<file path="src/rtl/commit_sched_if.sv">
// commit_sched_if: bundles the ROB-head, register-file write, LSB store
// handshake and flush/redirect signals of the commit scheduler.
//   master : the commit scheduler (drives rob_pop, st_commit_req, write_*,
//            clear_flag, redirect_*, commit_cnt; samples head_*, st_commit_ack)
//   slave  : the surrounding ROB / register file / LSB
interface commit_sched_if #(
    parameter int unsigned ROB_ID_W = 3
);
    logic                head_valid;
    logic                head_ready;
    logic [1:0]          head_type;
    logic [4:0]          head_rd;
    logic [ROB_ID_W-1:0] head_rob_id;
    logic [31:0]         head_val;
    logic                head_mispred;
    logic [31:0]         head_target;
    logic                rob_pop;
    logic                st_commit_req;
    logic                st_commit_ack;
    logic [4:0]          write_reg_id;
    logic [ROB_ID_W-1:0] write_ROB_id;
    logic [31:0]         write_val;
    logic                clear_flag;
    logic                redirect_valid;
    logic [31:0]         redirect_pc;
    logic [31:0]         commit_cnt;

    modport master (
        input  head_valid, head_ready, head_type, head_rd, head_rob_id, head_val,
               head_mispred, head_target, st_commit_ack,
        output rob_pop, st_commit_req, write_reg_id, write_ROB_id, write_val,
               clear_flag, redirect_valid, redirect_pc, commit_cnt
    );

    modport slave (
        output head_valid, head_ready, head_type, head_rd, head_rob_id, head_val,
               head_mispred, head_target, st_commit_ack,
        input  rob_pop, st_commit_req, write_reg_id, write_ROB_id, write_val,
               clear_flag, redirect_valid, redirect_pc, commit_cnt
    );
endinterface

</file>
<file path="src/rtl/commit_sched.sv">
// commit_sched: in-order commit sequencer between the ROB head, the register
// file write port and the LSB.
//   clk_in  : system clock
//   rst_in  : asynchronous active-low reset
//   rdy_in  : global ready; low pauses the block (state held, no pop, no write)
//   bus     : commit_sched_if.master (ROB head in, rob_pop, store handshake,
//             register write, clear_flag flush, PC redirect, commit_cnt)
// Optional: define COMMIT_SCHED_PERF_EN to build the commit_cnt counter;
// otherwise commit_cnt is tied to 0.
module commit_sched #(
    parameter int unsigned ROB_ID_W     = 3,
    parameter int unsigned FLUSH_CYCLES = 2
) (
    input logic             clk_in,
    input logic             rst_in,
    input logic             rdy_in,
    commit_sched_if.master  bus
);
    localparam logic [1:0] TypeStore  = 2'd1;
    localparam logic [1:0] TypeBranch = 2'd2;
    localparam logic [3:0] FlushLoad  = 4'(FLUSH_CYCLES - 1);

    typedef enum logic [1:0] {StIdle, StWaitSt, StFlush} state_e;

    state_e              state_q, state_d;
    logic [3:0]          flush_cnt_q, flush_cnt_d;
    logic                st_req_q, st_req_d;
    logic [4:0]          wr_reg_q, wr_reg_d;
    logic [ROB_ID_W-1:0] wr_rob_q, wr_rob_d;
    logic [31:0]         wr_val_q, wr_val_d;
    logic                clear_q, clear_d;
    logic                redir_valid_q, redir_valid_d;
    logic [31:0]         redir_pc_q, redir_pc_d;
    logic                rob_pop;

    always_comb begin
        state_d       = state_q;
        flush_cnt_d   = flush_cnt_q;
        st_req_d      = st_req_q;
        // Write port is a one-cycle strobe; also zero while paused.
        wr_reg_d      = 5'd0;
        wr_rob_d      = wr_rob_q;
        wr_val_d      = wr_val_q;
        clear_d       = clear_q;
        redir_valid_d = redir_valid_q;
        redir_pc_d    = redir_pc_q;
        rob_pop       = 1'b0;
        if (rdy_in) begin
            redir_valid_d = 1'b0;
            unique case (state_q)
                StIdle: begin
                    if (bus.head_valid && bus.head_ready) begin
                        if (bus.head_type == TypeStore) begin
                            st_req_d = 1'b1;
                            state_d  = StWaitSt;
                        end else begin
                            rob_pop  = 1'b1;
                            wr_reg_d = bus.head_rd;
                            wr_rob_d = bus.head_rob_id;
                            wr_val_d = bus.head_val;
                            if (bus.head_type == TypeBranch && bus.head_mispred) begin
                                redir_valid_d = 1'b1;
                                redir_pc_d    = bus.head_target;
                                clear_d       = 1'b1;
                                flush_cnt_d   = FlushLoad;
                                state_d       = StFlush;
                            end
                        end
                    end
                end
                StWaitSt: begin
                    if (bus.st_commit_ack) begin
                        rob_pop  = 1'b1;
                        st_req_d = 1'b0;
                        state_d  = StIdle;
                    end
                end
                StFlush: begin
                    if (flush_cnt_q == 4'd0) begin
                        clear_d = 1'b0;
                        state_d = StIdle;
                    end else begin
                        flush_cnt_d = flush_cnt_q - 4'd1;
                    end
                end
                default: state_d = StIdle;
            endcase
        end
    end

    always_ff @(posedge clk_in or negedge rst_in) begin
        if (!rst_in) begin
            state_q       <= StIdle;
            flush_cnt_q   <= 4'd0;
            st_req_q      <= 1'b0;
            wr_reg_q      <= 5'd0;
            wr_rob_q      <= '0;
            wr_val_q      <= 32'd0;
            clear_q       <= 1'b0;
            redir_valid_q <= 1'b0;
            redir_pc_q    <= 32'd0;
        end else begin
            state_q       <= state_d;
            flush_cnt_q   <= flush_cnt_d;
            st_req_q      <= st_req_d;
            wr_reg_q      <= wr_reg_d;
            wr_rob_q      <= wr_rob_d;
            wr_val_q      <= wr_val_d;
            clear_q       <= clear_d;
            redir_valid_q <= redir_valid_d;
            redir_pc_q    <= redir_pc_d;
        end
    end

    assign bus.rob_pop        = rob_pop;
    assign bus.st_commit_req  = st_req_q;
    assign bus.write_reg_id   = wr_reg_q;
    assign bus.write_ROB_id   = wr_rob_q;
    assign bus.write_val      = wr_val_q;
    assign bus.clear_flag     = clear_q;
    assign bus.redirect_valid = redir_valid_q;
    assign bus.redirect_pc    = redir_pc_q;

`ifdef COMMIT_SCHED_PERF_EN
    logic [31:0] commit_cnt_q, commit_cnt_d;

    always_comb begin
        commit_cnt_d = commit_cnt_q + 32'(rob_pop);
    end

    always_ff @(posedge clk_in or negedge rst_in) begin
        if (!rst_in) begin
            commit_cnt_q <= 32'd0;
        end else begin
            commit_cnt_q <= commit_cnt_d;
        end
    end

    assign bus.commit_cnt = commit_cnt_q;
`else
    assign bus.commit_cnt = 32'd0;
`endif
endmodule

</file>
<file path="src/flat_wrapper.sv">
// flat-port wrapper written by rule: the top's interface ports become plain ports
module commit_sched_flat 
#(
    parameter int unsigned ROB_ID_W     = 3,
    parameter int unsigned FLUSH_CYCLES = 2
)
  (clk_in, rst_in, rdy_in, bus_head_valid, bus_head_ready, bus_head_type, bus_head_rd, bus_head_rob_id, bus_head_val, bus_head_mispred, bus_head_target, bus_st_commit_ack, bus_rob_pop, bus_st_commit_req, bus_write_reg_id, bus_write_ROB_id, bus_write_val, bus_clear_flag, bus_redirect_valid, bus_redirect_pc, bus_commit_cnt);
  commit_sched_if #(.ROB_ID_W(ROB_ID_W)) bus_i ();
  input logic clk_in;
  input logic rst_in;
  input logic rdy_in;
  input wire logic [$bits(bus_i.head_valid)-1:0] bus_head_valid;
  input wire logic [$bits(bus_i.head_ready)-1:0] bus_head_ready;
  input wire logic [$bits(bus_i.head_type)-1:0] bus_head_type;
  input wire logic [$bits(bus_i.head_rd)-1:0] bus_head_rd;
  input wire logic [$bits(bus_i.head_rob_id)-1:0] bus_head_rob_id;
  input wire logic [$bits(bus_i.head_val)-1:0] bus_head_val;
  input wire logic [$bits(bus_i.head_mispred)-1:0] bus_head_mispred;
  input wire logic [$bits(bus_i.head_target)-1:0] bus_head_target;
  input wire logic [$bits(bus_i.st_commit_ack)-1:0] bus_st_commit_ack;
  output wire logic [$bits(bus_i.rob_pop)-1:0] bus_rob_pop;
  output wire logic [$bits(bus_i.st_commit_req)-1:0] bus_st_commit_req;
  output wire logic [$bits(bus_i.write_reg_id)-1:0] bus_write_reg_id;
  output wire logic [$bits(bus_i.write_ROB_id)-1:0] bus_write_ROB_id;
  output wire logic [$bits(bus_i.write_val)-1:0] bus_write_val;
  output wire logic [$bits(bus_i.clear_flag)-1:0] bus_clear_flag;
  output wire logic [$bits(bus_i.redirect_valid)-1:0] bus_redirect_valid;
  output wire logic [$bits(bus_i.redirect_pc)-1:0] bus_redirect_pc;
  output wire logic [$bits(bus_i.commit_cnt)-1:0] bus_commit_cnt;
  assign bus_i.head_valid = bus_head_valid;
  assign bus_i.head_ready = bus_head_ready;
  assign bus_i.head_type = bus_head_type;
  assign bus_i.head_rd = bus_head_rd;
  assign bus_i.head_rob_id = bus_head_rob_id;
  assign bus_i.head_val = bus_head_val;
  assign bus_i.head_mispred = bus_head_mispred;
  assign bus_i.head_target = bus_head_target;
  assign bus_i.st_commit_ack = bus_st_commit_ack;
  assign bus_rob_pop = bus_i.rob_pop;
  assign bus_st_commit_req = bus_i.st_commit_req;
  assign bus_write_reg_id = bus_i.write_reg_id;
  assign bus_write_ROB_id = bus_i.write_ROB_id;
  assign bus_write_val = bus_i.write_val;
  assign bus_clear_flag = bus_i.clear_flag;
  assign bus_redirect_valid = bus_i.redirect_valid;
  assign bus_redirect_pc = bus_i.redirect_pc;
  assign bus_commit_cnt = bus_i.commit_cnt;
  commit_sched #(.ROB_ID_W(ROB_ID_W), .FLUSH_CYCLES(FLUSH_CYCLES)) u_core (.clk_in(clk_in), .rst_in(rst_in), .rdy_in(rdy_in), .bus(bus_i));
endmodule
</file>
<file path="config.mk">
export PLATFORM = asap7
export DESIGN_NAME = commit_sched_flat
export DESIGN_NICKNAME = d
export VERILOG_FILES = /design/src/rtl/commit_sched_if.sv /design/src/rtl/commit_sched.sv /design/src/flat_wrapper.sv
export SDC_FILE = /design/constraint.sdc
export NUM_CORES = 1
export LEC_CHECK = 0
export ABC_AREA = 1
export BUFFER_PORTS_ARGS = -buffer_cell BUFx4_ASAP7_75t_R
export CORE_UTILIZATION = 50
export CORNER = TC
export CTS_CLUSTER_SIZE = 10
export DETAILED_ROUTE_END_ITERATION = 8
export PLACE_DENSITY = 0.82
export RECOVER_POWER = 100
export SYNTH_ARGS = -nofsm -noshare
export SYNTH_HDL_FRONTEND = slang
export SYNTH_SLANG_ARGS = --single-unit
</file>
<file path="constraint.sdc">
# times in ps, capacitances in fF
create_clock -name clk_in -period 370 [get_ports clk_in]
set_input_delay 111 -clock clk_in [delete_from_list [all_inputs] [get_ports clk_in]]
set_output_delay 111 -clock clk_in [all_outputs]
set_load 2 [all_outputs]
</file>
==> results of run 1 <==
worst reg2reg max path, stage delays in order, from the launching register on:
cell	delay, ps
DFFASRHQNx1	75
AND2x4	33
NAND2x2	18
NOR2x2	13
BUFx3	23
BUFx6f	30
NOR2x1	76
AO21x1	23
per-stage QoR:
step	hold WS, ps	total power, mW	util
2_1_floorplan	54.80	0.7323	-
3_3_place_gp	57.13	0.9253	0.6878
3_5_place_dp	57.90	0.9340	0.6878
4_1_cts	57.03	1.106	0.7055
5_1_grt	58.49	1.152	0.7084
6_report	56.43	1.113	0.7084
worst min path at each step:
stage / slack (ps) / endpoint / startpoint
floorplan: 55 / u_core.bus.clear_flag / u_core.bus.clear_flag
global placement: 57 / u_core.bus.clear_flag / u_core.bus.clear_flag
detailed placement: 58 / u_core.bus.redirect_pc[17] / u_core.bus.redirect_pc[17]
CTS: 57 / u_core.bus.redirect_pc[17] / u_core.bus.redirect_pc[17]
global route: 58 / u_core.bus.redirect_pc[2] / u_core.bus.redirect_pc[2]
finish: 56 / u_core.bus.redirect_pc[17] / u_core.bus.redirect_pc[17]
layout by cell type, fill, tap and decap left out, types with 2 or more instances in the layout:
cell,synthesis,layout
OAI21x1,11,11
NAND3x1,4,4
BUFx8,0,2
NAND2x2,2,2
TIEHIx1,1,81
BUFx3,5,12
BUFx6f,4,2
OR2x2,2,2
AO21x1,36,36
BUFx2,35,2
AND2x2,9,9
DFFASRHQNx1,81,81
INVx1,86,86
AOI21x1,35,35
NOR2x1,73,73
TIELOx1,1,32
BUFx4,0,164
BUFx10,0,3
NAND2x1,15,15
cells by family (layout without fill, tap and decap cells):
group | count (synthesis) | after routing | synth area share
simple gates | 109 | 109 | 0.1761
compound gates | 82 | 82 | 0.1480
other cells | 2 | 113 | 0.001520
xor+xnor | 1 | 1 | 0.002787
buf+inv | 134 | 272 | 0.1381
flops | 81 | 81 | 0.5336
routing by layer:
layer / GRT usage / share of wire / up-vias
M2: 0.1730 / 0.31 / 2067
M3: 0.1904 / 0.51 / 283
M5: 0.05421 / 0.094 / 0
M1: - / - / 1558
M6: 0 / 0 / 0
M7: 0 / 0 / -
M4: 0.02930 / 0.088 / 141
what timing repair did:
action / in CTS / in global routing
endpoints found under the setup margin: 1 / 1
gates resized for setup: 0 / 0
setup buffers: 2 / 4
pin swaps: 0 / 1
flip-flops by register name, summed over array words and instances, names as in the netlist:
name / flops
u_core.bus.redirect_pc: 32
u_core.bus.write_val: 32
u_core.bus.write_reg_id: 5
u_core.flush_cnt_q: 4
u_core.bus.write_ROB_id: 3
u_core.state_q: 2
u_core.bus.clear_flag: 1
u_core.bus.redirect_valid: 1
u_core.bus.st_commit_req: 1
power breakdown:
| part | leakage (nW) | switching (mW) | internal (mW) | total [mW] |
|---|---|---|---|---|
| combinational | 44.1 | 0.227 | 0.270 | 0.496 |
| sequential | 14.5 | 0.0697 | 0.375 | 0.444 |
| clock | 2.31 | 0.0840 | 0.0880 | 0.172 |
layout make-up:
type	instances	area, sq um	share of cell area
flip-flops and latches	81	30.71	0.3850
repair buffers	171	17.44	0.2186
well taps	78	2.274	0.02852
clock buffers	14	1.750	0.02194
clock inverters	1	0.07290	0.0009141
inverters	86	3.762	0.04717
multi-input cells	192	18.81	0.2358
tie cells	113	4.943	0.06197
==> out/qor.txt, run 1 <==
Status: finished, violations left
Failing checks: max-slew violations
Die Area: 162.0 sq um
WP data arrival: 252 ps
H-Tree Depth: 3
Setup TNS: 0 ps
Synth top area cells: DFFASRHQNx1, NOR2x1, AOI21x1, INVx1, AO21x1
Clock latency on the worst-skew pair: 62 ps
DIE HEIGHT: 12.73 um
Crit path launch: u_core.state_q[0]
Vias per cell: 5.501
Core area: 112.6 sq um
Hold Fails Final Rpt: 0
Hold-fix buffers, CTS: 0
Worst Path Required: 259 ps
Slowest CP cell: DFFASRHQNx1
Placed cell area: 77.43 sq um
Nets: 735
Number of global-route vias before repair: 4,059
Synthesized area per cell: 0.1407 sq um
Max Freq: 2.756 GHz
Worst path cell trace: AND2x4 -> NAND2x2 -> NOR2x2 -> AO21x1 -> BUFx4
Worst r2r src: u_core.state_q[0]
Post-synth top area share: 0.5336
Clock tree buffer depth: 2
Tightest Pin Transition: 383.9 ps
Final ANT Viol Nets: 0
Syn. warnings: 1
1st-iter DRT viols: 101
Port-buffer cells: 156
Largest net degree at the start of global routing: 82
Initial core utilization: 0.5111
FFs w/ async S/R, synth: 1.000
Final worst slack: 7.203 ps
Wire length on M4: 105 um
Fill count: 606
TritonCTS clock tree: built
Synthesized area: 57.55 sq um
CTS Root Cell: BUFx4
RD Place Congestion: 0.5417
CP bufs+invs: 1
Max FO, Critical Path: 4
Critical Path Max Stage Delay: 75 ps
Slew Viols, Final: 82
# IOs: 189
Area leader, netlist: DFFASRHQNx1
Layout Cells excl Fill: 736
Worst slew margin: -0.1997
Register-to-register setup slack: 65 ps
Crit path launch type: register
Share of layout cells above drive strength 1: 0.3070
Main synth FF type: DFFASRHQNx1
Leak: 60.93 nW
Worst hold path depth: 1
Placed cell count: 715
Most frequent cells after synthesis: INVx1, DFFASRHQNx1, NOR2x1
Number of remaining DRC errors: 0
Num CTS Buffers: 9
DR WL M3: 606 um
Total wire length: 1.196 mm
Worst min path class: register to register
Setup WS pre-CTS: 12.68 ps
Tmin final: 362.8 ps
First-pass GRT wire length: 1.916 mm
Synth cell types: 23
Overall Global Routing Usage: 0.09077
Total gr overflow: 0
Final setup fails: 0
DP HPWL: 952 um
Wire per inst: 1.625 um
Worst Setup EP: bus_rob_pop
Die Wd: 12.73 um
Worst vdd ir: 5.860 mV
Count of mapped cells out of synthesis: 409
# diodes: 0
Yosys reg bits: 81
Worst R2R Path Depth: 7
Post-layout instance area: 79.75 sq um
Critical path class: register to primary output
CTS Sinks: 81
Critical path depth: 5
Sequential fraction of the synthesis area: 0.5336
CP top delay family: flip-flops
Clock transition at path regs: 25 ps
Vias: 4,049
Most common cell in the netlist: INVx1
PD cells: 13,950 nW/um^2
Endpoint class of the critical path: primary output
Worst flop-to-flop path endpoint: u_core.bus.write_ROB_id[2]
Final Cycle Share: 0.9805
Setup Skew: 3.413 ps
Drt first pass iters: 2
Area Overhead vs Synth: 38.59%
M2 WL: 372 um
Number of core rows: 39
MaxCap Viol Count: 0
(Power assumes the default switching activity.)
==> run 2: changes to the inputs <==
--- a/config.mk
+++ b/config.mk
@@ -11,7 +11,7 @@
 export CORNER = TC
 export CTS_CLUSTER_SIZE = 10
 export DETAILED_ROUTE_END_ITERATION = 8
-export PLACE_DENSITY = 0.82
+export PLACE_DENSITY_LB_ADDON = 0.25
 export RECOVER_POWER = 100
 export SYNTH_ARGS = -nofsm -noshare
 export SYNTH_HDL_FRONTEND = slang
==> constraint.sdc (replaced) <==
# times in ps, capacitances in fF
create_clock -name clk_in -period 370 [get_ports clk_in]
set_input_delay 55.5 -clock clk_in [delete_from_list [all_inputs] [get_ports clk_in]]
set_output_delay 55.5 -clock clk_in [all_outputs]
set_load 2 [all_outputs]
==> out/qor.txt, run 2 (synthesized netlist as in run 1, its figures left out) <==
Status: finished, violations left
Failing checks: max-slew violations
Tightest Pin Transition: 399.7 ps
Worst Path Required: 315 ps
Share of layout cells above drive strength 1: 0.2937
WP data arrival: 290 ps
CTS Root Cell: BUFx4
Total gr overflow: 0
Fill count: 611
Initial core utilization: 0.5111
Wire length on M4: 109 um
Total wire length: 1.110 mm
Critical Path Max Stage Delay: 90 ps
Port-buffer cells: 156
TritonCTS clock tree: built
Setup Skew: 3.797 ps
CP bufs+invs: 1
Worst slew margin: -0.2492
Worst min path class: primary input to register
Slew Viols, Final: 82
CP top delay family: flip-flops
RSZ-0062 raised after global routing: false
MaxCap Viol Count: 0
Wire per inst: 1.531 um
Overall Global Routing Usage: 0.08444
Most common cell after layout, fill and taps aside: BUFx4
Core area: 112.6 sq um
Drt first pass iters: 3
Area of the multi-input gates: 18.69 sq um
PD cells: 13,850 nW/um^2
# IOs: 189
First-pass GRT wire length: 1.784 mm
CTS Sinks: 81
Number of global-route vias before repair: 3,855
Clock transition at path regs: 23 ps
Worst path cell trace: AND2x2 -> NAND2x2 -> NOR2x2 -> AO21x1 -> BUFx4
Num CTS Buffers: 9
Hold-fix buffers, CTS: 0
Clock tree buffer depth: 2
Max FO, Critical Path: 7
Crit path launch type: register
Number of core rows: 39
Die Area: 162.0 sq um
DIE HEIGHT: 12.73 um
Setup TNS: 0 ps
Tmin final: 345.1 ps
Critical path class: register to primary output
Area Overhead vs Synth: 36.36%
Leak: 58.34 nW
Vias per cell: 5.422
Setup WS pre-CTS: 72.52 ps
# diodes: 0
Slowest CP cell: DFFASRHQNx1
Overall Power: 1.087 mW
Post-cts sizing count: 0
M2 WL: 360 um
Final ANT Viol Nets: 0
DR WL M3: 539 um
1st-iter DRT viols: 31
Endpoint class of the critical path: primary output
Final worst slack: 24.86 ps
Final Cycle Share: 0.9328
Nets: 724
Final setup fails: 0
Die Wd: 12.73 um
Post-CTS Setup Bufs: 0
Sequential cell area: 30.71 sq um
Number of remaining DRC errors: 0
RD Place Congestion: 0.5254
Clock latency on the worst-skew pair: 62 ps
Vias: 3,931
Most frequent cells in the layout: BUFx4, INVx1, DFFASRHQNx1, TIEHIx1, NOR2x1
Max Freq: 2.897 GHz
Largest net degree at the start of global routing: 82
H-Tree Depth: 3
DP HPWL: 885.9 um
Worst vdd ir: 6.203 mV
Hold Fails Final Rpt: 0
run 2: stage by stage:
stage / instances / instance area (sq um) / util / hold WS (ps)
detailed placement: 710 / 76.94 / 0.6834 / 57.31
floorplan: 520 / 62.40 / - / 34.34
global route: 725 / 78.47 / 0.6970 / 6.721
finish: 725 / 78.47 / 0.6970 / 10.63
global placement: 710 / 76.94 / 0.6834 / 57.06
CTS: 725 / 78.76 / 0.6996 / 8.211
run 2: final cells by class:
class,instances,area share
Clock inverter,1,0.0009290
Tie cell,113,0.06299
Tap cell,78,0.02899
Multi-Input combinational cell,192,0.2382
Timing Repair Buffer,160,0.2074
Inverter,86,0.04794
Sequential cell,81,0.3913
Clock buffer,14,0.02230
run 2: path summary, 6_finish.rpt:
| path | start | endpoint | slack [ps] | depth (start not counted) |
|---|---|---|---|---|
| max in group asynchronous | rst_in | u_core.bus.clear_flag | 226 | 1 |
| hold reg to reg | u_core.bus.redirect_pc[14] | u_core.bus.redirect_pc[14] | 57 | 1 |
| setup / recovery | u_core.state_q[1] | bus_rob_pop | 25 | 5 |
| min in group asynchronous | rst_in | u_core.bus.write_ROB_id[0] | 45 | 1 |
| setup reg to reg | u_core.state_q[1] | u_core.bus.redirect_pc[25] | 34 | 7 |
| hold / removal | rdy_in | u_core.bus.redirect_valid | 11 | 2 |
run 2: power breakdown:
group | switching, mW | internal (mW) | total, mW
Sequential | 0.0721 | 0.375 | 0.447
Clock | 0.0832 | 0.0880 | 0.171
Combinational | 0.215 | 0.254 | 0.469
run 2: per-layer routing:
layer,vias up,global-route usage,share of wire
M1,1536,-,-
M2,2011,0.1713,0.32
M3,259,0.1611,0.49
M4,125,0.03491,0.098
M5,0,0.05320,0.090
M6,0,0,0
M7,-,0,0
==> run 3: changes to the inputs <==
==> constraint.sdc (replaced) <==
# times in ps, capacitances in fF
create_clock -name clk_in -period 370 [get_ports clk_in]
set_input_delay 18.5 -clock clk_in [delete_from_list [all_inputs] [get_ports clk_in]]
set_output_delay 18.5 -clock clk_in [all_outputs]
set_load 2 [all_outputs]
==> out/qor.txt, run 3 (synthesized netlist as in run 1, its figures left out) <==
CP top delay family: flip-flops
Critical path class: register to primary output
Tmin final: 343.0 ps
Clock transition at path regs: 23 ps
Nets: 873
Worst path cell trace: AND2x2 -> NAND2x2 -> NOR2x1 -> BUFx6f -> AO21x1 -> BUFx4
Num CTS Buffers: 9
Placed cell count: 712
Worst flop-to-flop path endpoint: u_core.bus.redirect_pc[27]
Final ANT Viol Nets: 0
RSZ-0062 raised after global routing: false
Hold Fails Final Rpt: 0
Crit path launch type: register
Hold-fix buffers, CTS: 146
Wire per inst: 1.513 um
Tightest Pin Transition: 379.4 ps
Max FO, Critical Path: 76
Clock tree buffer depth: 2
Number of core rows: 39
Hold_sp: rdy_in
Clock latency on the worst-skew pair: 62 ps
Slowest CP cell: DFFASRHQNx1
# diodes: 0
Status: finished, violations left
Overall Power: 1.125 mW
Layout Cells excl Fill: 875
1st-iter DRT viols: 63
Worst hold path depth: 4
RD Place Congestion: 0.5242
Hold Path Sink: u_core.bus.redirect_valid
Register-to-register setup slack: 30 ps
Final setup fails: 0
Worst vdd ir: 6.570 mV
Number of remaining DRC errors: 0
Total gr overflow: 0
Critical Path Max Stage Delay: 79 ps
MaxCap Viol Count: 0
Port-buffer cells: 156
Most frequent cells in the layout: BUFx4, BUFx2, INVx1
Die Wd: 12.73 um
Total wire length: 1.324 mm
Overall Global Routing Usage: 0.1035
WP data arrival: 325 ps
Vias: 4,638
PD cells: 12,580 nW/um^2
Worst slew margin: -0.1856
Worst r2r src: u_core.state_q[0]
# IOs: 189
Die Area: 162.0 sq um
CTS Root Cell: BUFx4
CP bufs+invs: 2
Drt first pass iters: 2
Initial core utilization: 0.5111
DIE HEIGHT: 12.73 um
TritonCTS clock tree: built
Worst min path class: primary input to register
Core area: 112.6 sq um
Largest net degree at the start of global routing: 82
DP HPWL: 915.8 um
Worst Path Required: 352 ps
H-Tree Depth: 3
Post-CTS Setup Bufs: 0
CTS Sinks: 81
Vias per cell: 5.301
Worst R2R Path Depth: 7
Setup Skew: 3.587 ps
Slew Viols, Final: 82
Final Cycle Share: 0.9271
Leak: 68.73 nW
Endpoint class of the critical path: primary output
Area Overhead vs Synth: 55.36%
Number of global-route vias before repair: 4,860
Post-cts sizing count: 0
Share of layout cells above drive strength 1: 0.4253
First-pass GRT wire length: 2.208 mm
Failing checks: max-slew violations
Most common cell after layout, fill and taps aside: BUFx4
Max Freq: 2.915 GHz
Setup TNS: 0 ps
## run 3: cell types whose count changed in the layout (fill, tap and decap cells not counted), sizes merged
cell / previous run / this run
BUF: 174 / 324
## run 3: per-layer routing
| layer | GRT usage | wire length [um] | vias up |
|---|---|---|---|
| M3 | 0.2304 | 699 | 293 |
| M1 | - | - | 1835 |
| M5 | 0.05270 | 110 | 0 |
| M2 | 0.1895 | 401 | 2384 |
| M7 | 0 | 0 | - |
| M6 | 0 | 0 | 0 |
| M4 | 0.03369 | 112 | 126 |
## run 3: how the worst max path moves through the flow
stage | startpoint | endpoint | slack (ps) | depth (start not counted)
finish | u_core.state_q[0] | bus_rob_pop | 27 | 6
global route | u_core.state_q[0] | bus_rob_pop | 8 | 6
CTS | u_core.state_q[0] | bus_rob_pop | 15 | 6
detailed placement | u_core.state_q[0] | bus_rob_pop | 87 | 6
global placement | u_core.state_q[0] | bus_rob_pop | 89 | 6
floorplan | u_core.state_q[0] | bus_rob_pop | 120 | 6
## run 3: worst reg2reg max path, stage by stage (launching register included)
cell and delay [ps]:
DFFASRHQNx1 79, AND2x2 39, NAND2x2 20, NOR2x1 19
NAND2x1 40, BUFx3 71, NOR2x1 34, AOI21x1 18
## run 3: where the power goes
group | internal (mW) | total (mW) | switching, mW
Clock | 0.0923 | 0.176 | 0.0837
Combinational | 0.274 | 0.502 | 0.227
Sequential | 0.375 | 0.447 | 0.0727
## run 3: final cells by class
type / count / area [sq um]
sequential: 81 / 30.71
timing repair buffer: 309 / 27.15
tie: 113 / 4.943
inverter: 86 / 3.762
clock inverter: 1 / 0.07290
multi-input combinational: 192 / 18.63
tap: 78 / 2.274
clock buffer: 15 / 1.866
fill: 488 / 23.18
## run 3: metrics by stage
stage | worst slack [ps] | instance area (sq um) | util | hold WS, ps
after floorplan | 120.5 | 62.40 | - | -2.663
after global placement | 89.32 | 77.11 | 0.6849 | 42.29
after detailed placement | 86.85 | 77.11 | 0.6849 | 43.09
after CTS | 14.61 | 89.70 | 0.7967 | 0.6853
after global routing | 7.733 | 89.40 | 0.7941 | 4.091
final | 26.99 | 89.40 | 0.7941 | 6.346
